The PDK used here is ASAP7 with modified .lib files: the timing, capacitance and power values were changed, while the .lef, .gds and wire RC files are unchanged. All results below are for the modified .lib, and differ from what the original PDK gives.

`src/rtl/uart_pkg.sv`:
```
// uart_pkg: types and helpers shared by the UARTsv transmit and receive paths.
// Frame: start bit, data MSB first, even parity, stop bits.
package uart_pkg;

    typedef enum logic [2:0] {
        IDLE,
        START,
        DATA,
        PARITY,
        STOP
    } tx_state_t;

    localparam int DEF_DATA_BITS = 8;
    localparam int DEF_STOP_BITS = 2;
    localparam int FRAME_BITS    = 2 + DEF_DATA_BITS + DEF_STOP_BITS;
    localparam int MAX_DATA_BITS = 32;

    // Zero-extension of the argument leaves the XOR unchanged.
    function automatic logic even_parity(
        input logic [MAX_DATA_BITS-1:0] d
    );
        return ^d;
    endfunction

    function automatic int frame_bits(
        input int data_bits,
        input int stop_bits
    );
        return 2 + data_bits + stop_bits;
    endfunction

endpackage

```
`src/rtl/uart_tx_fifo.sv`:
```
// uart_tx_fifo: synchronous word FIFO feeding the UART transmitter.
// Full/empty decode the registered count; writes while full are dropped.
module uart_tx_fifo #(
    parameter int DATA_BITS  = 8,
    parameter int FIFO_DEPTH = 8
) (
    input  logic                              i_clk,
    input  logic                              i_rst_n,
    input  logic                              i_wr,
    input  logic [DATA_BITS-1:0]              i_wr_data,
    input  logic                              i_pop,
    output logic [DATA_BITS-1:0]              o_rd_data,
    output logic                              o_full,
    output logic                              o_empty,
    output logic [$clog2(FIFO_DEPTH+1)-1:0]   o_count,
    output logic                              o_overflow
);

    localparam int AW = $clog2(FIFO_DEPTH);
    localparam int CW = $clog2(FIFO_DEPTH + 1);

    logic [DATA_BITS-1:0] r_mem [FIFO_DEPTH];
    logic [AW-1:0]        r_wr_ptr;
    logic [AW-1:0]        r_rd_ptr;
    logic [CW-1:0]        r_count;
    logic                 r_overflow;
    logic                 w_push;
    logic                 w_pop;

    assign o_full  = (r_count == CW'(FIFO_DEPTH));
    assign o_empty = (r_count == '0);
    assign w_push  = i_wr && !o_full;
    assign w_pop   = i_pop && !o_empty;

    always_ff @(posedge i_clk) begin
        if (w_push) begin
            r_mem[r_wr_ptr] <= i_wr_data;
        end
    end

    // Power-of-two depth lets the pointers wrap on their own.
    always_ff @(posedge i_clk or negedge i_rst_n) begin
        if (!i_rst_n) begin
            r_wr_ptr   <= '0;
            r_rd_ptr   <= '0;
            r_count    <= '0;
            r_overflow <= 1'b0;
        end else begin
            r_overflow <= i_wr && o_full;
            if (w_push) begin
                r_wr_ptr <= r_wr_ptr + AW'(1);
            end
            if (w_pop) begin
                r_rd_ptr <= r_rd_ptr + AW'(1);
            end
            unique case ({w_push, w_pop})
                2'b10:   r_count <= r_count + CW'(1);
                2'b01:   r_count <= r_count - CW'(1);
                default: r_count <= r_count;
            endcase
        end
    end

    assign o_rd_data  = r_mem[r_rd_ptr];
    assign o_count    = r_count;
    assign o_overflow = r_overflow;

endmodule

```
`src/rtl/uart_tx.sv`:
```
// uart_tx: transmit half of the UARTsv core.
// FIFO-buffered, CTS-gated serialiser with its own baud divider.
module uart_tx
    import uart_pkg::*;
#(
    parameter int SYSCLK_RATE = 4,
    parameter int BAUD_RATE   = 1,
    parameter int DATA_BITS   = 8,
    parameter int STOP_BITS   = 2,
    parameter int FIFO_DEPTH  = 8
) (
    input  logic                            SysClk,
    input  logic                            Rst,
    input  logic [DATA_BITS-1:0]            Tx_Data,
    input  logic                            Tx_Write,
    input  logic                            CTS,
    output logic                            Tx,
    output logic                            Tx_Busy,
    output logic                            Tx_Full,
    output logic                            Tx_Empty,
    output logic [$clog2(FIFO_DEPTH+1)-1:0] Tx_Count,
    output logic                            Overflow
);

    localparam int DIV = SYSCLK_RATE / BAUD_RATE;
    localparam int DW  = $clog2(DIV);
    localparam int BW  = $clog2(DATA_BITS + 1);
    localparam int CW  = $clog2(FIFO_DEPTH + 1);

    tx_state_t            r_state;
    tx_state_t            w_state_next;
    logic [DW-1:0]        r_div;
    logic [BW-1:0]        r_bit;
    logic [DATA_BITS-1:0] r_shift;
    logic [DATA_BITS-1:0] w_shift_next;
    logic                 r_par;
    logic                 w_par_next;
    logic                 r_tx;
    logic                 w_tx_next;
    logic                 w_pop;
    logic                 w_tick;
    logic                 w_last_data;
    logic                 w_last_stop;
    logic                 w_can_start;
    logic [DATA_BITS-1:0] w_head;
    logic                 w_full;
    logic                 w_empty;
    logic                 w_overflow;
    logic [CW-1:0]        w_count;

    uart_tx_fifo #(
        .DATA_BITS  (DATA_BITS),
        .FIFO_DEPTH (FIFO_DEPTH)
    ) u_fifo (
        .i_clk      (SysClk),
        .i_rst_n    (Rst),
        .i_wr       (Tx_Write),
        .i_wr_data  (Tx_Data),
        .i_pop      (w_pop),
        .o_rd_data  (w_head),
        .o_full     (w_full),
        .o_empty    (w_empty),
        .o_count    (w_count),
        .o_overflow (w_overflow)
    );

    assign w_tick      = (r_div == DW'(DIV - 1));
    assign w_last_data = (r_bit == BW'(DATA_BITS - 1));
    assign w_last_stop = (r_bit == BW'(STOP_BITS - 1));
    assign w_can_start = !w_empty && CTS;

    always_ff @(posedge SysClk or negedge Rst) begin
        if (!Rst) begin
            r_state <= IDLE;
        end else begin
            r_state <= w_state_next;
        end
    end

    // CTS is only consulted where a new frame could begin.
    always_comb begin
        w_state_next = r_state;
        w_pop        = 1'b0;
        unique case (r_state)
            IDLE: begin
                if (w_can_start) begin
                    w_state_next = START;
                    w_pop        = 1'b1;
                end
            end
            START: begin
                if (w_tick) begin
                    w_state_next = DATA;
                end
            end
            DATA: begin
                if (w_tick && w_last_data) begin
                    w_state_next = PARITY;
                end
            end
            PARITY: begin
                if (w_tick) begin
                    w_state_next = STOP;
                end
            end
            STOP: begin
                if (w_tick && w_last_stop) begin
                    if (w_can_start) begin
                        w_state_next = START;
                        w_pop        = 1'b1;
                    end else begin
                        w_state_next = IDLE;
                    end
                end
            end
            default: w_state_next = IDLE;
        endcase
    end

    always_comb begin
        w_shift_next = r_shift;
        w_par_next   = r_par;
        if (w_pop) begin
            w_shift_next = w_head;
            w_par_next   = even_parity(MAX_DATA_BITS'(w_head));
        end else if (r_state == DATA && w_tick && !w_last_data) begin
            w_shift_next = {r_shift[DATA_BITS-2:0], 1'b0};
        end
    end

    // Line level is computed for the state being entered, then registered.
    always_comb begin
        w_tx_next = 1'b1;
        unique case (w_state_next)
            START:   w_tx_next = 1'b0;
            DATA:    w_tx_next = w_shift_next[DATA_BITS-1];
            PARITY:  w_tx_next = w_par_next;
            default: w_tx_next = 1'b1;
        endcase
    end

    always_ff @(posedge SysClk or negedge Rst) begin
        if (!Rst) begin
            r_div   <= '0;
            r_bit   <= '0;
            r_shift <= '0;
            r_par   <= 1'b0;
            r_tx    <= 1'b1;
        end else begin
            r_shift <= w_shift_next;
            r_par   <= w_par_next;
            r_tx    <= w_tx_next;
            if (r_state == IDLE || w_tick) begin
                r_div <= '0;
            end else begin
                r_div <= r_div + DW'(1);
            end
            if (w_state_next != r_state) begin
                r_bit <= '0;
            end else if (w_tick) begin
                r_bit <= r_bit + BW'(1);
            end
        end
    end

    assign Tx       = r_tx;
    assign Tx_Busy  = (r_state != IDLE);
    assign Tx_Full  = w_full;
    assign Tx_Empty = w_empty;
    assign Tx_Count = w_count;
    assign Overflow = w_overflow;

endmodule

```
`config.mk`:
```
export PLATFORM = asap7
export DESIGN_NAME = uart_tx
export DESIGN_NICKNAME = d
export VERILOG_FILES = /design/src/rtl/uart_pkg.sv /design/src/rtl/uart_tx_fifo.sv /design/src/rtl/uart_tx.sv
export SDC_FILE = /design/constraint.sdc
export NUM_CORES = 1
export LEC_CHECK = 0
export BUFFER_PORTS_ARGS = -buffer_cell BUFx2_ASAP7_75t_R
export CAP_MARGIN = 20
export CORE_MARGIN = 3
export CORE_UTILIZATION = 40
export CORNER = TC
export CTS_BUF_LIST = BUFx8_ASAP7_75t_R
export CTS_CLUSTER_DIAMETER = 25
export DETAILED_ROUTE_END_ITERATION = 7
export PLACE_DENSITY = 0.7
export SYNTH_ARGS = -nofsm -noshare
export SYNTH_HDL_FRONTEND = slang
export SYNTH_HIERARCHICAL = 1
export SYNTH_MINIMUM_KEEP_SIZE = 0
export SYNTH_SLANG_ARGS = --single-unit
export TC_NLDM_LIB_FILES = /design/modified/asap7sc7p5t_AO_RVT_TT_nldm_211120.lib /design/modified/asap7sc7p5t_INVBUF_RVT_TT_nldm_220122.lib /design/modified/asap7sc7p5t_OA_RVT_TT_nldm_211120.lib /design/modified/asap7sc7p5t_SIMPLE_RVT_TT_nldm_211120.lib /design/modified/asap7sc7p5t_SEQ_RVT_TT_nldm_220123.lib
```
`constraint.sdc`:
```
# times in ps, capacitances in fF
create_clock -name SysClk -period 614 [get_ports SysClk]
set_input_delay 122.8 -clock SysClk [delete_from_list [all_inputs] [get_ports SysClk]]
set_output_delay 122.8 -clock SysClk [all_outputs]
set_load 2 [all_outputs]
```
`asap7_excerpts/config.mk`:
```
# Excerpt of asap7/config.mk
# A value set with ?= is a default, which the design's own settings replace.
export DONT_USE_CELLS          = *x1p*_ASAP7* *xp*_ASAP7*
export DONT_USE_CELLS          += SDF* ICG*
export IO_PLACER_H             ?= M4
export IO_PLACER_V             ?= M5
export PLACE_DENSITY ?= 0.60
export MIN_ROUTING_LAYER       ?= M2
export MIN_CLK_ROUTING_LAYER   ?= M4
export MAX_ROUTING_LAYER       ?= M7
```
`asap7_excerpts/tech.lef`:
```
# Excerpt of asap7/lef/asap7_tech_1x_201209.lef
LAYER M1
  TYPE ROUTING ;
  DIRECTION VERTICAL ;
  PITCH 0.036 ;
  WIDTH 0.018 ;
END M1
LAYER M2
  TYPE ROUTING ;
  DIRECTION HORIZONTAL ;
  WIDTH 0.018 ;
  PITCH 0.045 0.036 ;
END M2
LAYER M3
  TYPE ROUTING ;
  DIRECTION VERTICAL ;
  PITCH 0.036 ;
  WIDTH 0.018 ;
END M3
LAYER M4
  TYPE ROUTING ;
  DIRECTION HORIZONTAL ;
  PITCH 0.048 ;
  WIDTH 0.024 ;
END M4
LAYER M5
  TYPE ROUTING ;
  DIRECTION VERTICAL ;
  PITCH 0.048 ;
  WIDTH 0.024 ;
END M5
LAYER M6
  TYPE ROUTING ;
  DIRECTION HORIZONTAL ;
  PITCH 0.064 ;
  WIDTH 0.032 ;
END M6
LAYER M7
  TYPE ROUTING ;
  DIRECTION VERTICAL ;
  PITCH 0.064 ;
  WIDTH 0.032 ;
  TYPE ROUTING ;
  DIRECTION VERTICAL ;
END M7
# Excerpt of asap7/lef/asap7sc7p5t_28_R_1x_220121a.lef
SITE asap7sc7p5t
  CLASS CORE ;
  SIZE 0.054 BY 0.270 ;
END asap7sc7p5t
```
`asap7_excerpts/setRC.tcl`:
```
# Excerpt of asap7/setRC.tcl
# Resistance in kohm and capacitance in fF, per um of wire. Final timing uses extracted values instead.
set_layer_rc -layer M2 -resistance 4.62311E-02 -capacitance 1.84542E-01
set_layer_rc -layer M3 -resistance 3.63251E-02 -capacitance 1.53955E-01
set_layer_rc -layer M4 -resistance 2.03083E-02 -capacitance 1.89434E-01
set_layer_rc -layer M5 -resistance 1.93005E-02 -capacitance 1.71593E-01
set_layer_rc -layer M6 -resistance 1.18619E-02 -capacitance 1.76146E-01
set_layer_rc -layer M7 -resistance 1.25311E-02 -capacitance 1.47030E-01
set_wire_rc -signal -resistance 3.23151E-02 -capacitance 1.73323E-01
set_wire_rc -clock -resistance 5.13971E-02 -capacitance 1.44549E-01
```
`asap7_excerpts/modified/cells.lib`:
```
/* modified .lib: these are not the original PDK's values */
/* Excerpt of the modified library that the flow read. It holds, for a selection of cell families,
   the type with the most total area after synthesis of the first run. Some cells of the worst setup
   path after layout of the first run are included. Delay tables are given for some arcs of that
   path, cut to the rows and columns near its slews and loads. Where several tables fit an arc's
   edges, the slowest sets its delay; tables that set no delay on this path are left out. Further
   tables are examples, with their first few index points only. Units and nominal conditions, the
   same in each file, are given once. Other cells, attributes and tables are omitted. */
/* /design/modified/asap7sc7p5t_AO_RVT_TT_nldm_211120.lib (modified) */
library (asap7sc7p5t_AO_RVT_TT_nldm_211120) {
  delay_model : table_lookup;
  capacitive_load_unit (1,ff);
  leakage_power_unit : "1pW";
  time_unit : "1ps";
  voltage_unit : "1V";
  nom_voltage : 0.7;
  lu_table_template (delay_template_7x7_x1) {
    variable_1 : input_net_transition;
    variable_2 : total_output_net_capacitance;
  }
  cell (AO21x1_ASAP7_75t_R) {
    area : 0.08748;
    leakage_power () {
      value : 97.0664;
    }
    pin (Y) {
      direction : output;
      function : "(A1 * A2) + (B)";
      timing () {
        related_pin : "B";
        timing_sense : positive_unate;
        timing_type : combinational;
        when : "(!A1 * A2)";
        cell_rise (delay_template_7x7_x1) {
          index_1 ("20, 40");
          index_2 ("0.72, 1.44, 2.88");
          values ( \
            "31.0514, 36.2596, 46.1115", \
            "38.0177, 43.3086, 53.2664" \
          );
        }
      }
    }
    pin (A1) {
      direction : input;
      capacitance : 0.789555;
    }
    pin (A2) {
      direction : input;
      capacitance : 0.809428;
    }
    pin (B) {
      direction : input;
      capacitance : 0.810447;
    }
  }
}
/* /design/modified/asap7sc7p5t_INVBUF_RVT_TT_nldm_220122.lib (modified) */
library (asap7sc7p5t_INVBUF_RVT_TT_nldm_211120) {
  lu_table_template (delay_template_7x7_x1) {
    variable_1 : input_net_transition;
    variable_2 : total_output_net_capacitance;
  }
  cell (BUFx12f_ASAP7_75t_R) {
    area : 0.26244;
    leakage_power () {
      value : 892.214;
    }
    pin (Y) {
      direction : output;
      function : "A";
      timing () {
        related_pin : "A";
        timing_sense : positive_unate;
        timing_type : combinational;
        cell_rise (delay_template_7x7_x1) {
          index_1 ("5, 10, 20");
          index_2 ("5.76, 11.52");
          values ( \
            "18.679, 21.8635", \
            "20.862, 24.0428", \
            "24.8386, 28.0041" \
          );
        }
      }
    }
    pin (A) {
      direction : input;
      capacitance : 2.99889;
    }
  }
  cell (INVx1_ASAP7_75t_R) {
    area : 0.04374;
    leakage_power () {
      value : 51.6704;
    }
    pin (Y) {
      direction : output;
      function : "!A";
    }
    pin (A) {
      direction : input;
      capacitance : 0.762511;
    }
  }
  cell (INVx2_ASAP7_75t_R) {
    area : 0.05832;
    pin (Y) {
      direction : output;
      function : "!A";
      timing () {
        related_pin : "A";
        timing_sense : negative_unate;
        timing_type : combinational;
        cell_rise (delay_template_7x7_x1) {
          index_1 ("40, 80, 160");
          index_2 ("1.44, 2.88, 5.76");
          values ( \
            "17.694, 23.8994, 33.0953", \
            "23.8296, 32.4187, 45.3394", \
            "32.1618, 44.0126, 62.193" \
          );
        }
      }
    }
    pin (A) {
      direction : input;
      capacitance : 1.46716;
    }
  }
}
/* /design/modified/asap7sc7p5t_OA_RVT_TT_nldm_211120.lib (modified) */
library (asap7sc7p5t_OA_RVT_TT_nldm_211120) {
  lu_table_template (delay_template_7x7_x1) {
    variable_1 : input_net_transition;
    variable_2 : total_output_net_capacitance;
  }
  cell (OA21x2_ASAP7_75t_R) {
    area : 0.10206;
    leakage_power () {
      value : 119.141;
    }
    pin (Y) {
      direction : output;
      function : "(A1 * B) + (A2 * B)";
    }
    pin (A1) {
      direction : input;
      capacitance : 0.73773;
    }
    pin (A2) {
      direction : input;
      capacitance : 0.777905;
    }
    pin (B) {
      direction : input;
      capacitance : 0.76163;
    }
  }
  cell (OAI21x1_ASAP7_75t_R) {
    area : 0.11664;
    pin (Y) {
      direction : output;
      function : "(!A1 * !A2) + (!B)";
      timing () {
        related_pin : "B";
        timing_sense : negative_unate;
        timing_type : combinational;
        when : "(!A1 * A2)";
        cell_fall (delay_template_7x7_x1) {
          index_1 ("20, 40, 80");
          index_2 ("1.44, 2.88");
          values ( \
            "17.8575, 23.0539", \
            "23.1378, 29.8244", \
            "30.1548, 39.2491" \
          );
        }
      }
    }
    pin (A1) {
      direction : input;
      capacitance : 1.47949;
    }
    pin (A2) {
      direction : input;
      capacitance : 1.26682;
    }
    pin (B) {
      direction : input;
      capacitance : 1.66342;
    }
  }
}
/* /design/modified/asap7sc7p5t_SIMPLE_RVT_TT_nldm_211120.lib (modified) */
library (asap7sc7p5t_SIMPLE_RVT_TT_nldm_211120) {
  lu_table_template (delay_template_7x7_x1) {
    variable_1 : input_net_transition;
    variable_2 : total_output_net_capacitance;
  }
  power_lut_template (power_template_7x7_x1) {
    variable_1 : input_transition_time;
    variable_2 : total_output_net_capacitance;
  }
  cell (AND3x1_ASAP7_75t_R) {
    area : 0.08748;
    leakage_power () {
      value : 137.034;
    }
    pin (Y) {
      direction : output;
      function : "(A * B * C)";
      timing () {
        related_pin : "C";
        timing_sense : positive_unate;
        timing_type : combinational;
        cell_rise (delay_template_7x7_x1) {
          index_1 ("20, 40");
          index_2 ("0.72, 1.44");
          values ( \
            "47.3852, 54.1783", \
            "52.6666, 59.6265" \
          );
        }
      }
    }
    pin (A) {
      direction : input;
      capacitance : 0.920018;
    }
    pin (B) {
      direction : input;
      capacitance : 0.862703;
    }
    pin (C) {
      direction : input;
      capacitance : 0.861572;
    }
  }
  cell (FAx1_ASAP7_75t_R) {
    area : 0.20412;
    leakage_power () {
      value : 140.045;
    }
    pin (CON) {
      direction : output;
      function : "(!A * !B) + (!A * !CI) + (!B * !CI)";
      timing () {
        related_pin : "CI";
        timing_sense : negative_unate;
        timing_type : combinational;
        when : "(A * !B)";
        cell_fall (delay_template_7x7_x1) {
          index_1 ("20, 40");
          index_2 ("0.72, 1.44");
          values ( \
            "19.263, 23.6631", \
            "24.9304, 30.2725" \
          );
        }
      }
    }
    pin (SN) {
      direction : output;
      function : "(A * B * !CI) + (A * !B * CI) + (!A * B * CI) + (!A * !B * !CI)";
    }
    pin (A) {
      direction : input;
      capacitance : 2.55774;
    }
    pin (B) {
      direction : input;
      capacitance : 2.79539;
    }
    pin (CI) {
      direction : input;
      capacitance : 2.09224;
    }
  }
  cell (NAND2x1_ASAP7_75t_R) {
    area : 0.08748;
    leakage_power () {
      value : 59.3031;
    }
    pin (Y) {
      direction : output;
      function : "(!A) + (!B)";
      internal_power () {
        related_pin : "B";
        rise_power (power_template_7x7_x1) {
          index_1 ("5, 10, 20");
          index_2 ("0.72, 1.44");
          values ( \
            "0.286965, 0.29838", \
            "0.275675, 0.284619", \
            "0.264507, 0.271312" \
          );
        }
      }
    }
    pin (A) {
      direction : input;
      capacitance : 1.00999;
    }
    pin (B) {
      direction : input;
      capacitance : 1.01014;
    }
  }
  cell (NAND3x2_ASAP7_75t_R) {
    area : 0.2916;
    pin (Y) {
      direction : output;
      function : "(!A) + (!B) + (!C)";
      timing () {
        related_pin : "B";
        timing_sense : negative_unate;
        timing_type : combinational;
        cell_rise (delay_template_7x7_x1) {
          index_1 ("40, 80");
          index_2 ("5.76, 11.52");
          values ( \
            "33.935, 45.4945", \
            "46.2908, 60.2872" \
          );
        }
      }
    }
    pin (A) {
      direction : input;
      capacitance : 2.69672;
    }
    pin (B) {
      direction : input;
      capacitance : 2.63606;
    }
    pin (C) {
      direction : input;
      capacitance : 2.43236;
    }
  }
  cell (NOR2x1_ASAP7_75t_R) {
    area : 0.08748;
    leakage_power () {
      value : 62.3677;
    }
    pin (Y) {
      direction : output;
      function : "(!A * !B)";
      timing () {
        related_pin : "B";
        timing_sense : negative_unate;
        timing_type : combinational;
        cell_rise (delay_template_7x7_x1) {
          index_1 ("10, 20, 40, 80");
          index_2 ("1.44, 2.88, 5.76");
          values ( \
            "16.4209, 23.7004, 38.1941", \
            "20.4145, 27.8937, 42.4367", \
            "26.3339, 35.9402, 50.887", \
            "34.0018, 46.828, 66.9108" \
          );
        }
      }
      internal_power () {
        related_pin : "B";
        rise_power (power_template_7x7_x1) {
          index_1 ("5, 10, 20");
          index_2 ("0.72, 1.44, 2.88");
          values ( \
            "0.335279, 0.34185, 0.346572", \
            "0.324649, 0.33476, 0.337565", \
            "0.317351, 0.322738, 0.328724" \
          );
        }
      }
    }
    pin (A) {
      direction : input;
      capacitance : 1.16158;
    }
    pin (B) {
      direction : input;
      capacitance : 1.17993;
    }
  }
  cell (OR3x1_ASAP7_75t_R) {
    area : 0.08748;
    leakage_power () {
      value : 105.702;
    }
    pin (Y) {
      direction : output;
      function : "(A) + (B) + (C)";
      timing () {
        related_pin : "A";
        timing_sense : positive_unate;
        timing_type : combinational;
        cell_rise (delay_template_7x7_x1) {
          index_1 ("5, 10, 20");
          index_2 ("0.72, 1.44, 2.88");
          values ( \
            "18.4935, 22.7473, 30.8312", \
            "20.8228, 25.0685, 33.1651", \
            "24.819, 29.075, 37.1806" \
          );
        }
      }
    }
    pin (A) {
      direction : input;
      capacitance : 0.757132;
    }
    pin (B) {
      direction : input;
      capacitance : 0.707919;
    }
    pin (C) {
      direction : input;
      capacitance : 0.708285;
    }
  }
  cell (TIEHIx1_ASAP7_75t_R) {
    area : 0.04374;
    leakage_power () {
      value : 0.99959;
    }
    pin (H) {
      direction : output;
      function : "1";
    }
  }
  cell (XNOR2x2_ASAP7_75t_R) {
    area : 0.16038;
    leakage_power () {
      value : 191.595;
    }
    pin (Y) {
      direction : output;
      function : "(A * B) + (!A * !B)";
      timing () {
        related_pin : "B";
        timing_sense : positive_unate;
        timing_type : combinational;
        when : "A";
        cell_rise (delay_template_7x7_x1) {
          index_1 ("20, 40");
          index_2 ("1.44, 2.88, 5.76");
          values ( \
            "37.7609, 42.9739, 51.9561", \
            "45.8961, 51.1813, 60.1535" \
          );
        }
      }
    }
    pin (A) {
      direction : input;
      capacitance : 1.08937;
    }
    pin (B) {
      direction : input;
      capacitance : 1.05319;
    }
  }
}
/* /design/modified/asap7sc7p5t_SEQ_RVT_TT_nldm_220123.lib (modified) */
library (asap7sc7p5t_SEQ_RVT_TT_nldm_220123) {
  lu_table_template (delay_template_7x7) {
    variable_1 : input_net_transition;
    variable_2 : total_output_net_capacitance;
  }
  power_lut_template (passive_power_template_7x1) {
    variable_1 : input_transition_time;
  }
  cell (DFFASRHQNx1_ASAP7_75t_R) {
    area : 0.37908;
    pin (QN) {
      direction : output;
      function : "IQN";
      timing () {
        related_pin : "CLK";
        timing_sense : non_unate;
        timing_type : rising_edge;
        cell_fall (delay_template_7x7) {
          index_1 ("20, 40");
          index_2 ("2.88, 5.76");
          values ( \
            "100.506, 119.175", \
            "108.384, 127.059" \
          );
        }
      }
    }
    pin (CLK) {
      direction : input;
      capacitance : 0.578624;
    }
    pin (D) {
      direction : input;
      capacitance : 0.702099;
    }
    pin (RESETN) {
      direction : input;
      capacitance : 0.924737;
    }
    pin (SETN) {
      direction : input;
      capacitance : 1.34931;
    }
    ff (IQN,IQNN) {
      clear : "!SETN";
      clocked_on : "CLK";
      next_state : "!D";
      preset : "!RESETN";
    }
  }
  cell (DFFHQNx1_ASAP7_75t_R) {
    area : 0.2916;
    leakage_power () {
      value : 257.305;
    }
    pin (QN) {
      direction : output;
      function : "IQN";
    }
    pin (CLK) {
      direction : input;
      capacitance : 0.59342;
      internal_power () {
        when : "(!D * !QN)";
        fall_power (passive_power_template_7x1) {
          index_1 ("5, 10");
          values ( \
            "0.464808, 0.462028" \
          );
        }
      }
    }
    pin (D) {
      direction : input;
      capacitance : 0.698528;
    }
    ff (IQN,IQNN) {
      clocked_on : "CLK";
      next_state : "!D";
    }
  }
}
```
Results with the modified .lib:
* Cells and area after synthesis of the first run, for the excerpt's cell types
Instances and area:
- DFFHQNx1 | count 64, area 18.662 µm²
- DFFASRHQNx1 | count 30, area 11.372 µm²
- NAND2x1 | count 54, area 4.724 µm²
- NOR2x1 | count 46, area 4.024 µm²
- AO21x1 | count 44, area 3.849 µm²
- OA21x2 | count 37, area 3.776 µm²
- XNOR2x2 | count 16, area 2.566 µm²
- INVx1 | count 55, area 2.406 µm²
- OAI21x1 | count 15, area 1.750 µm²
- BUFx12f | count 5, area 1.312 µm²
- OR3x1 | count 13, area 1.137 µm²
- AND3x1 | count 12, area 1.050 µm²
- NAND3x2 | count 1, area 0.292 µm²
- FAx1 | count 1, area 0.204 µm²
- TIEHIx1 | count 2, area 0.087 µm²
- INVx2 | count 1, area 0.058 µm²
- other types (24) | count 112, area 12.437 µm²
- total | count 508, area 69.707 µm²

* Slew, load and delay along the final worst setup path of the first run
With extracted wires. A load is pins plus wire; the timer also models wire resistance, so a delay can differ from the table's value at that load.
Launch: kind register to register, launch clock arrival 71.9 ps
Arcs:
- DFFASRHQNx1 | pins CLK->QN, edge in and out rise->fall, wire delay to the input 0.0 ps, input slew 24.0 ps, load 5.33 fF, cell delay 117.7 ps, arrival at the output 189.6 ps
- NAND3x2 | pins B->Y, edge in and out fall->rise, wire delay to the input 0.4 ps, input slew 77.5 ps, load 7.30 fF, cell delay 49.0 ps, arrival at the output 239.0 ps
- NOR2x2 | pins B->Y, edge in and out rise->fall, wire delay to the input 0.8 ps, input slew 54.8 ps, load 1.51 fF, cell delay 22.6 ps, arrival at the output 262.4 ps
- INVx1 | pins A->Y, edge in and out fall->rise, wire delay to the input 0.0 ps, input slew 26.8 ps, load 0.93 fF, cell delay 16.9 ps, arrival at the output 279.3 ps
- AND4x1 | pins C->Y, edge in and out rise->rise, wire delay to the input 0.1 ps, input slew 18.6 ps, load 1.94 fF, cell delay 69.6 ps, arrival at the output 348.9 ps
- OAI21x1 | pins B->Y, edge in and out rise->fall, wire delay to the input 0.2 ps, input slew 48.7 ps, load 2.55 fF, cell delay 30.1 ps, arrival at the output 379.3 ps
- INVx2 | pins A->Y, edge in and out fall->rise, wire delay to the input 0.3 ps, input slew 43.7 ps, load 2.65 fF, cell delay 23.6 ps, arrival at the output 403.1 ps
- OAI21x1 | pins B->Y, edge in and out rise->fall, wire delay to the input 0.2 ps, input slew 27.2 ps, load 2.24 fF, cell delay 22.9 ps, arrival at the output 426.2 ps
- NOR2x1 | pins B->Y, edge in and out fall->rise, wire delay to the input 0.2 ps, input slew 30.5 ps, load 2.17 fF, cell delay 27.8 ps, arrival at the output 454.2 ps
- FAx1 | pins CI->CON, edge in and out rise->fall, wire delay to the input 0.1 ps, input slew 38.4 ps, load 0.88 fF, cell delay 25.7 ps, arrival at the output 480.0 ps
- INVx1 | pins A->Y, edge in and out fall->rise, wire delay to the input 0.1 ps, input slew 37.8 ps, load 2.11 fF, cell delay 27.9 ps, arrival at the output 508.0 ps
- AND3x1 | pins C->Y, edge in and out rise->rise, wire delay to the input 0.1 ps, input slew 33.5 ps, load 0.89 fF, cell delay 52.6 ps, arrival at the output 560.7 ps
- AO21x1 | pins B->Y, edge in and out rise->rise, wire delay to the input 0.1 ps, input slew 27.8 ps, load 1.26 fF, cell delay 37.6 ps, arrival at the output 598.4 ps
- XNOR2x2 | pins B->Y, edge in and out rise->rise, wire delay to the input 0.2 ps, input slew 27.4 ps, load 0.88 fF, cell delay 38.7 ps, arrival at the output 637.3 ps
End of the path: arrival time 637.4 ps, required time 666.0 ps, setup slack 28.6 ps

Results with the modified .lib:
==> run_results.csv, run 1 <==
group,metric,value,unit
logic_synthesis,ys_dominant_reg_cell,"DFFHQNx1",
die,design.core.area,171,um^2
logic_synthesis,synthXorXnorAreaFrac,0.0414,
final_layout,layout.nets,557,
final_layout,multi_input_area,33.2,um^2
setup_path,path_buf_inv,3,
final_layout,n_antenna_cell,0,
logic_synthesis,synth_area_leaders,"DFFHQNx1 (27%), DFFASRHQNx1 (16%), NAND2x1 (6.8%)",
placement,hpwl,831,um
detailed_routing,via_per_inst,6.73,
die,rows,48,
logic_synthesis,yosysWarnings,33,
die,ios,21,
final_layout,n_fill_cell,824,
timing,timing.final.crit_period,585,ps
logic_synthesis,syn-cell-area,69.7,um^2
global_route,grt_first_pass_wirelength,1920,um
cts,clkLatencyLatePin,74,ps
power,pwr-share-seq,0.300,
detailed_routing,wl,1190,um
setup_path,worst_r2r_path_depth,13,
logic_synthesis,ys_seq_area_frac,0.431,
detailed_routing,drtIter0Drc,83,
timing,relSlewSlack,0.231,
placement,numPortBuffers,20,
power,ir_worst_vdd,4370,uV
setup_path,required,666,ps
logic_synthesis,syn_area_per_cell,0.137,um^2
die,die_h,19.2,um
min_path,hold_class,"in2async",
logic_synthesis,synthAdderAreaFrac,0.00293,
logic_synthesis,synth_cells,508,
final_layout,instances_no_fill,645,
timing,setup_viol,0,
global_route,grt_usage,0.0398,
placement,dp_slack,28.8,ps
timing,tightest_slew,246,ps
power,p_sw,0.450,mW
status,status,"finished, final reports clean",
power,p_comb_frac,0.573,
power,power_leakage,52.2,nW
setup_path,arrival,637,ps
logic_synthesis,synth_cell_type_count,40,
setup_path,critPathSlowestCell,"DFFASRHQNx1",
cts,path_clk_slew,24,ps
cts,cts_tree,"built",
logic_synthesis,yosys.area_share.simple,0.223,
setup_path,critPathLaunch,"u_fifo/o_count[1]",
detailed_routing,drc_errors,0,
timing,hold_violations,0,
cts,cts_setup_buffers,0,
die,die_x,19.2,um
power,power_frac_clock,0.127,
timing,slew_viol_final,0,
logic_synthesis,synth_compound_area_frac,0.208,
setup_path,path_max_fanout,5,
final_layout,drive_above_1_share,0.317,
logic_synthesis,synth-seq-cells,94,
setup_path,end_kind,"flip-flop",
detailed_routing,first_pass_iters,3,
logic_synthesis,synth_top_area_share,0.268,
timing,finClkSkew,5.77,ps
final_layout,mostFrequentLayoutCells,"DFFHQNx1 (64), INVx1 (57), NAND2x1 (54), NOR2x1 (45), AO21x1 (44)",
cts,clock-sinks,94,
timing,finalCritPeriodShare,0.953,
cts,cts_resized,0,
cts,cts_buffers,9,
power,p_sw_frac,0.384,
setup_path,cp.depth,13,
logic_synthesis,yosysTopAreaCell,"DFFHQNx1",
final_layout,syn_to_final_growth,6.65,%
placement,gp_congestion,0.542,
timing,fin_ws,28.6,ps
run,drv_cap,0,
global_route,grt_start_max_net_pins,41,
setup_path,worstSetupPathType,"reg2reg",
global_route,gr-total-overflow,0,
timing,tns,0,ps
cts,clock_path_buffers,2,
logic_synthesis,async_flop_share,0.319,
final_layout,utilization,0.435,
timing,rsz0062_at_grt,"no",
cts,htree_levels,3,
global_route,first_global_vias,3985,
setup_path,r2r_start,"u_fifo/o_count[1]",
power,p_per_area,15700,nW/um^2
setup_path,reg2reg_slack,29,ps
power,power,1.17,mW
detailed_routing,wl_per_cell,1.84,um
setup_path,r2r-end,"u_fifo/o_count[2]",
die,start_util,0.408,
setup_path,max_stage_delay,118,ps
cts,postCtsHoldBufs,0,
final_layout,seqCellArea,30.0,um^2
setup_path,critPathLaunchType,"flip-flop",
detailed_routing,final_antenna_net_count,0,
timing,max_freq,1710,MHz
power,p_int,0.720,mW
final_layout,layout_commonest_cell,"DFFHQNx1",
die,die_area,369,um^2
setup_path,cp_top_family,"simple AND/OR/NAND/NOR gates",
setup_path,cp_cell_sequence,"NAND3x2, NOR2x2, INVx1, AND4x1, OAI21x1, INVx2, OAI21x1, NOR2x1, FAx1, INVx1, AND3x1, AO21x1, XNOR2x2",
placement,dp_cells,629,
setup_path,endpoint,"u_fifo/o_count[2]",
cts,clock-root-buffer,"BUFx8",
detailed_routing,dr_total_vias,4339,
logic_synthesis,synth_comb_area_leader,"simple AND/OR/NAND/NOR gates",
## metrics by stage
step | instance area [um^2] | hold slack, ps
finish | 74.3 | 72.2
global route | 74.3 | 73.1
CTS | 74.3 | 71.7
detailed placement | 72.1 | 88.4
global placement | 72.1 | 88.3
floorplan | 71.0 | 85.7
## routing by layer
metal,vias up,GRT usage,routed length [um]
M1,1715,-,-
M2,2430,0.0917,510
M3,177,0.0780,561
M4,17,0.0149,97
M5,0,0.00824,19
M6,0,0,0
M7,-,0,0
## synth_stat cells (2+ instances only)
library cell,n
DFFHQNx1,64
INVx1,55
NAND2x1,54
NOR2x1,46
AO21x1,44
OA21x2,37
DFFASRHQNx1,30
OA211x2,25
BUFx2,18
XNOR2x2,16
OAI21x1,15
OR3x1,13
AND3x1,12
AO21x2,10
OR2x2,9
AND2x2,8
BUFx6f,8
AND4x2,6
OR4x1,6
AO221x2,5
BUFx12f,5
AND3x2,2
TIEHIx1,2
XOR2x2,2
## area by class of cell
cell class,instances,area share
multi-input combinational,323,0.446
sequential,94,0.404
tap,96,0.0377
inverter,56,0.0331
timing repair buffer,30,0.0314
clock buffer,10,0.0235
tie,30,0.0177
clock inverter,6,0.00628
## registers in the layout (all words and copies together), names as in the netlist
signal / cells
u_fifo/o_count: 4
u_fifo/o_overflow: 1
r_shift: 8
u_fifo/r_mem: 64
u_fifo/r_rd_ptr: 3
r_bit: 4
Tx: 1
r_state: 3
r_div: 2
r_par: 1
u_fifo/r_wr_ptr: 3
## worst reg2reg max path: stages, from the launching register on
cell and delay, ps:
DFFASRHQNx1 118, NAND3x2 49, NOR2x2 23, INVx1 17
AND4x1 70, OAI21x1 30, INVx2 24, OAI21x1 23
NOR2x1 28, FAx1 26, INVx1 28, AND3x1 53
AO21x1 38, XNOR2x2 39
## power by group through the flow
| stage | Combinational (mW) | Sequential, mW | Clock, mW |
|---|---|---|---|
| after CTS | 0.673 | 0.351 | 0.150 |
| final | 0.671 | 0.351 | 0.149 |
| after global routing | 0.699 | 0.357 | 0.156 |
| after floorplan | 0.636 | 0.349 | 0 |
| after global placement | 0.662 | 0.355 | 0 |
| after detailed placement | 0.671 | 0.357 | 0 |
## cell families (layout without fill, tap and decap cells)
logic type | count (synthesis) | after routing
AOI/OAI and AO/OA | 139 | 139
xor gates and xnor gates | 18 | 18
adders and majority gates | 1 | 1
buffers and inverters | 89 | 102
DFF | 94 | 94
other | 2 | 30
and+or+nand+nor | 165 | 165
## how the worst min path moves through the flow
| stage | endpoint | from |
|---|---|---|
| final | u_fifo/o_count[1] | Rst |
| after global routing | u_fifo/o_count[0] | Rst |
| after CTS | u_fifo/o_overflow | Rst |
| after detailed placement | u_fifo/r_mem[7][6] | u_fifo/r_mem[7][6] |
| after global placement | u_fifo/r_mem[5][4] | u_fifo/r_mem[5][4] |
| after floorplan | Tx | Rst |
No activity file was read; power rests on OpenSTA's default activity.
==> inputs of run 2 (changes only) <==
GPL_TIMING_DRIVEN = 0   (was not set)
PLACE_DENSITY = 0.68   (was 0.7)
clock period = 625 ps   (was 614 ps; I/O delays follow)
Results with the modified .lib:
==> run_results.csv, run 2 (synthesis results as in run 1) <==
group,metric,value,unit
status,status,"finished, final reports clean",
final_layout,layout.nets,591,
setup_path,crit_top_cell,"OAI21x1",
timing,max_freq,1650,MHz
cts,clock_path_buffers,2,
final_layout,n_antenna_cell,0,
setup_path,critPathSlowestCell,"DFFASRHQNx1",
cts,path_clk_slew,25,ps
placement,gp_congestion,0.541,
power,power_leakage,61.6,nW
placement,hpwl,922,um
setup_path,arrival,658,ps
setup_path,cp.depth,12,
timing,tightest_slew,200,ps
setup_path,end_kind,"flip-flop",
setup_path,critPathLaunch,"r_div[0]",
timing,worst_hold_slack,68.6,ps
timing,relSlewSlack,0.375,
setup_path,path_max_fanout,12,
die,die_x,19.2,um
timing,finalCritPeriodShare,0.967,
setup_path,cp_top_family,"simple AND/OR/NAND/NOR gates",
setup_path,critPathLaunchType,"flip-flop",
cts,clkLatencyLatePin,74,ps
cts,cts_tree,"built",
final_layout,n_fill_cell,835,
die,start_util,0.408,
detailed_routing,wl,1270,um
global_route,grt_usage,0.0422,
placement,placed_cell_area,75.3,um^2
die,ios,21,
setup_path,r2r_start,"r_div[0]",
die,die_area,369,um^2
die,rows,48,
final_layout,layout_commonest_cell,"DFFHQNx1",
setup_path,path_buf_inv,3,
final_layout,mostFrequentLayoutCells,"DFFHQNx1 (64), INVx1 (55), NAND2x1 (54), NOR2x1 (45), AO21x1 (44)",
run,drv_cap,0,
final_layout,largest-register,"u_fifo/r_mem",
setup_path,required,679,ps
timing,setup_viol,0,
cts,clock-sinks,94,
final_layout,stdcell_area,78.5,um^2
setup_path,max_stage_delay,122,ps
placement,numPortBuffers,20,
global_route,grt_start_max_net_pins,31,
detailed_routing,dr_total_vias,4467,
timing,timing.final.crit_period,604,ps
timing,tns,0,ps
setup_path,r2r-end,"u_fifo/o_count[2]",
setup_path,reg2reg_slack,21,ps
detailed_routing,wl_per_cell,1.87,um
cts,cts_buffers,9,
detailed_routing,drtIter0Drc,75,
setup_path,worstSetupPathType,"reg2reg",
final_layout,seqCellArea,30.0,um^2
timing,slew_viol_final,0,
die,design.core.area,171,um^2
detailed_routing,drc_errors,0,
detailed_routing,first_pass_iters,4,
final_layout,largest_reg_flops,64,
setup_path,cp_cell_sequence,"NOR2x2, AND5x2, OAI21x1, INVx2, BUFx6f, OAI21x1, NOR2x1, FAx1, INVx1, AND3x1, AO21x1, XNOR2x2",
global_route,first_global_vias,4126,
min_path,hold_class,"in2async",
final_layout,syn_to_final_growth,12.6,%
timing,finClkSkew,4.85,ps
setup_path,worst_r2r_path_depth,12,
cts,clock-root-buffer,"BUFx8",
power,p_per_area,15200,nW/um^2
detailed_routing,final_antenna_net_count,0,
final_layout,drive_above_1_share,0.360,
global_route,grt_first_pass_wirelength,2020,um
cts,htree_levels,3,
final_layout,multi_input_area,33.2,um^2
power,ir_worst_vdd,3950,uV
global_route,gr-total-overflow,0,
final_layout,largestRegisters,"u_fifo/r_mem x64, r_shift x8",
die,die_h,19.2,um
setup_path,endpoint,"u_fifo/o_count[2]",
cts,postCtsHoldBufs,0,
timing,hold_violations,0,
detailed_routing,via_per_inst,6.58,
final_layout,utilization,0.460,
run 2: cell count changes in the layout (fill, tap and decap cells not counted):
cell / delta
BUFx12f: +5
BUFx6f: +9
INVx3: +2
INVx4: -1
INVx1: -2
BUFx2: +18
INVx2: +1
BUFx3: +2
run 2: metrics by stage:
step,instances,setup slack (ps),total power [mW]
after floorplan,536,-57.9,0.967
after global placement,652,-87.9,1.03
after detailed placement,652,-94.9,1.04
after CTS,673,3.85,1.19
after global routing,679,-0.401,1.24
final,679,20.8,1.19
run 2: how the worst min path moves through the flow:
| stage | start | end | slack (ps) | cells past startpoint |
|---|---|---|---|---|
| after CTS | Rst | u_fifo/o_count[1] | 72 | 1 |
| after global placement | u_fifo/r_mem[3][5] | u_fifo/r_mem[3][5] | 88 | 2 |
| after floorplan | u_fifo/r_mem[5][0] | u_fifo/r_mem[5][0] | 87 | 2 |
| after detailed placement | u_fifo/r_mem[3][0] | u_fifo/r_mem[3][0] | 88 | 2 |
| final | Rst | u_fifo/o_count[1] | 69 | 1 |
| after global routing | Rst | u_fifo/o_count[1] | 71 | 1 |
run 2: layer usage:
layer / routed length, um / global-route usage / vias to the layer above / part of all wire
M7: 0 / 0 / - / 0
M6: 0 / 0 / 0 / 0
M5: 17 / 0.00846 / 0 / 0.013
M4: 92 / 0.0151 / 15 / 0.072
M3: 621 / 0.0839 / 185 / 0.49
M2: 539 / 0.0968 / 2484 / 0.42
M1: - / - / 1783 / -
run 2: final cells by class:
cell class                 instances  share of cell area
multi-input combinational        323               0.423
timing repair buffer              31              0.0308
clock inverter                     6             0.00613
tie                               30              0.0167
buffer                            33              0.0513
clock buffer                      10              0.0223
sequential                        94               0.383
tap                               96              0.0357
inverter                          56              0.0316
run 2: where the power goes:
part	internal (mW)	total (mW)	switching, mW	leakage [nW]
logic	0.406	0.706	0.300	36.3
registers	0.263	0.340	0.0774	22.1
clock network	0.0714	0.148	0.0762	3.14
run 2: repair_timing:
| action | in CTS | in global routing |
|---|---|---|
| pin swaps | 0 | 2 |
| gates resized for setup | 0 | 1 |
| setup buffers | 5 | 6 |
| setup endpoints to repair | 2 | 1 |
==> inputs of run 3 (changes only) <==
PLACE_DENSITY = 0.55   (was 0.68)
SLEW_MARGIN = 20   (was not set)
Results with the modified .lib:
==> run_results.csv, run 3 (synthesis results as in run 1) <==
group,metric,value,unit
detailed_routing,drc_errors,0,
cts,clock_path_buffers,2,
timing,slew_viol_final,0,
final_layout,stdcell_area,78.8,um^2
final_layout,syn_to_final_growth,13.1,%
setup_path,critPathLaunch,"r_div[0]",
setup_path,path_buf_inv,3,
detailed_routing,dr_total_vias,4442,
setup_path,max_stage_delay,118,ps
placement,dp_cells,652,
placement,hpwl,956,um
final_layout,drive_above_1_share,0.363,
detailed_routing,first_pass_iters,4,
setup_path,reg2reg_slack,31,ps
power,power_leakage,62.3,nW
final_layout,n_antenna_cell,0,
placement,gp_congestion,0.547,
setup_path,cp_top_family,"simple AND/OR/NAND/NOR gates",
global_route,grt_usage,0.0445,
placement,placed_cell_area,75.3,um^2
setup_path,critPathSlowestCell,"DFFASRHQNx1",
final_layout,largestRegisters,"u_fifo/r_mem x64, r_shift x8",
status,status,"finished, final reports clean",
die,die_x,19.2,um
cts,clock-root-buffer,"BUFx8",
global_route,grt_start_max_net_pins,31,
power,ir_worst_vdd,3400,uV
timing,hold_violations,0,
setup_path,worstSetupPathType,"reg2reg",
final_layout,instances_no_fill,682,
timing,tightest_slew,210,ps
cts,clock-sinks,94,
timing,timing.final.crit_period,594,ps
timing,relSlewSlack,0.344,
setup_path,arrival,644,ps
cts,cts_tree,"built",
detailed_routing,final_antenna_net_count,0,
die,rows,48,
die,design.core.area,171,um^2
die,die_area,369,um^2
global_route,grt_first_pass_wirelength,2100,um
timing,setup_viol,0,
detailed_routing,via_per_inst,6.51,
placement,numPortBuffers,20,
die,start_util,0.408,
die,ios,21,
die,die_h,19.2,um
detailed_routing,wl_per_cell,1.96,um
timing,finClkSkew,5.53,ps
detailed_routing,drtIter0Drc,92,
cts,htree_levels,3,
cts,path_clk_slew,26,ps
run,drv_cap,0,
final_layout,utilization,0.461,
setup_path,critPathLaunchType,"flip-flop",
global_route,first_global_vias,4072,
power,p_int,0.748,mW
power,power,1.20,mW
timing,max_freq,1680,MHz
setup_path,r2r_start,"r_div[0]",
min_path,hold_class,"in2async",
power,pwr-share-seq,0.282,
power,power_frac_clock,0.124,
setup_path,path_max_fanout,7,
cts,cts_buffers,9,
cts,clkLatencyLatePin,74,ps
power,p_per_area,15300,nW/um^2
final_layout,largest-register,"u_fifo/r_mem",
power,p_sw_frac,0.378,
timing,fin_ws,31.2,ps
power,p_comb_frac,0.593,
setup_path,end_kind,"flip-flop",
timing,finalCritPeriodShare,0.950,
detailed_routing,wl,1340,um
final_layout,layout_commonest_cell,"DFFHQNx1",
final_layout,mostFrequentLayoutCells,"DFFHQNx1 (64), INVx1 (55), NAND2x1 (54), NOR2x1 (45), AO21x1 (44)",
final_layout,layout.nets,595,
setup_path,crit_top_cell,"OAI21x1",
setup_path,cp_cell_sequence,"NOR2x2, AND5x2, OAI21x1, INVx2, BUFx6f, OAI21x1, NOR2x1, FAx1, INVx1, AND3x1, AO21x1, XNOR2x2",
setup_path,required,675,ps
power,p_sw,0.455,mW
placement,dp_slack,-99.2,ps
global_route,gr-total-overflow,0,
timing,rsz0062_at_grt,"no",
final_layout,largest_reg_flops,64,
run 3: area by class of cell:
type	instances	area, um^2
fillers	889	92.0
multi-input cells	323	33.2
flip-flops and latches	94	30.0
plain buffers	33	4.02
well taps	96	2.80
repair buffers	35	2.77
inverters	56	2.48
clock buffers	11	1.92
tie cells	30	1.31
clock inverters	4	0.277
run 3: metal layers:
metal / track usage / vias up / wire [um]
M7: 0 / - / 0
M6: 0 / 0 / 0
M5: 0.0136 / 0 / 30
M4: 0.0116 / 18 / 78
M3: 0.0841 / 139 / 621
M2: 0.107 / 2495 / 606
M1: - / 1790 / -
run 3: stage by stage:
stage | setup TNS (ps) | hold WS (ps)
6_report | 0 | 66.6
5_1_grt | 0 | 70.9
4_1_cts | 0 | 73.9
3_5_place_dp | -120 | 87.9
3_3_place_gp | -116 | 88.2
2_1_floorplan | -57.9 | 86.6
run 3: power groups by stage:
stage               clock network [mW]  logic (mW)  registers, mW
detailed placement                   0       0.692          0.349
CTS                              0.151       0.705          0.340
global placement                     0       0.688          0.349
global route                     0.157       0.744          0.346
finish                           0.150       0.714          0.340
floorplan                            0       0.625          0.343
run 3: path summary, 6_finish.rpt:
check                                     end  depth (start not counted)
setup / recovery            u_fifo/o_count[2]                         12
hold / removal              u_fifo/o_count[3]                          1
setup reg to reg            u_fifo/o_count[2]                         12
hold reg to reg            u_fifo/r_mem[3][6]                          2
max in group asynchronous                  Tx                          1
min in group SysClk        u_fifo/r_mem[3][6]                          2
run 3: timing repair:
action | in CTS | in global routing
hold buffers | 0 | 0
setup buffers | 5 | 10
pin swaps | 0 | 3
resized for setup | 1 | 0
endpoints found under the setup margin | 2 | 1
gates cloned | 0 | 0
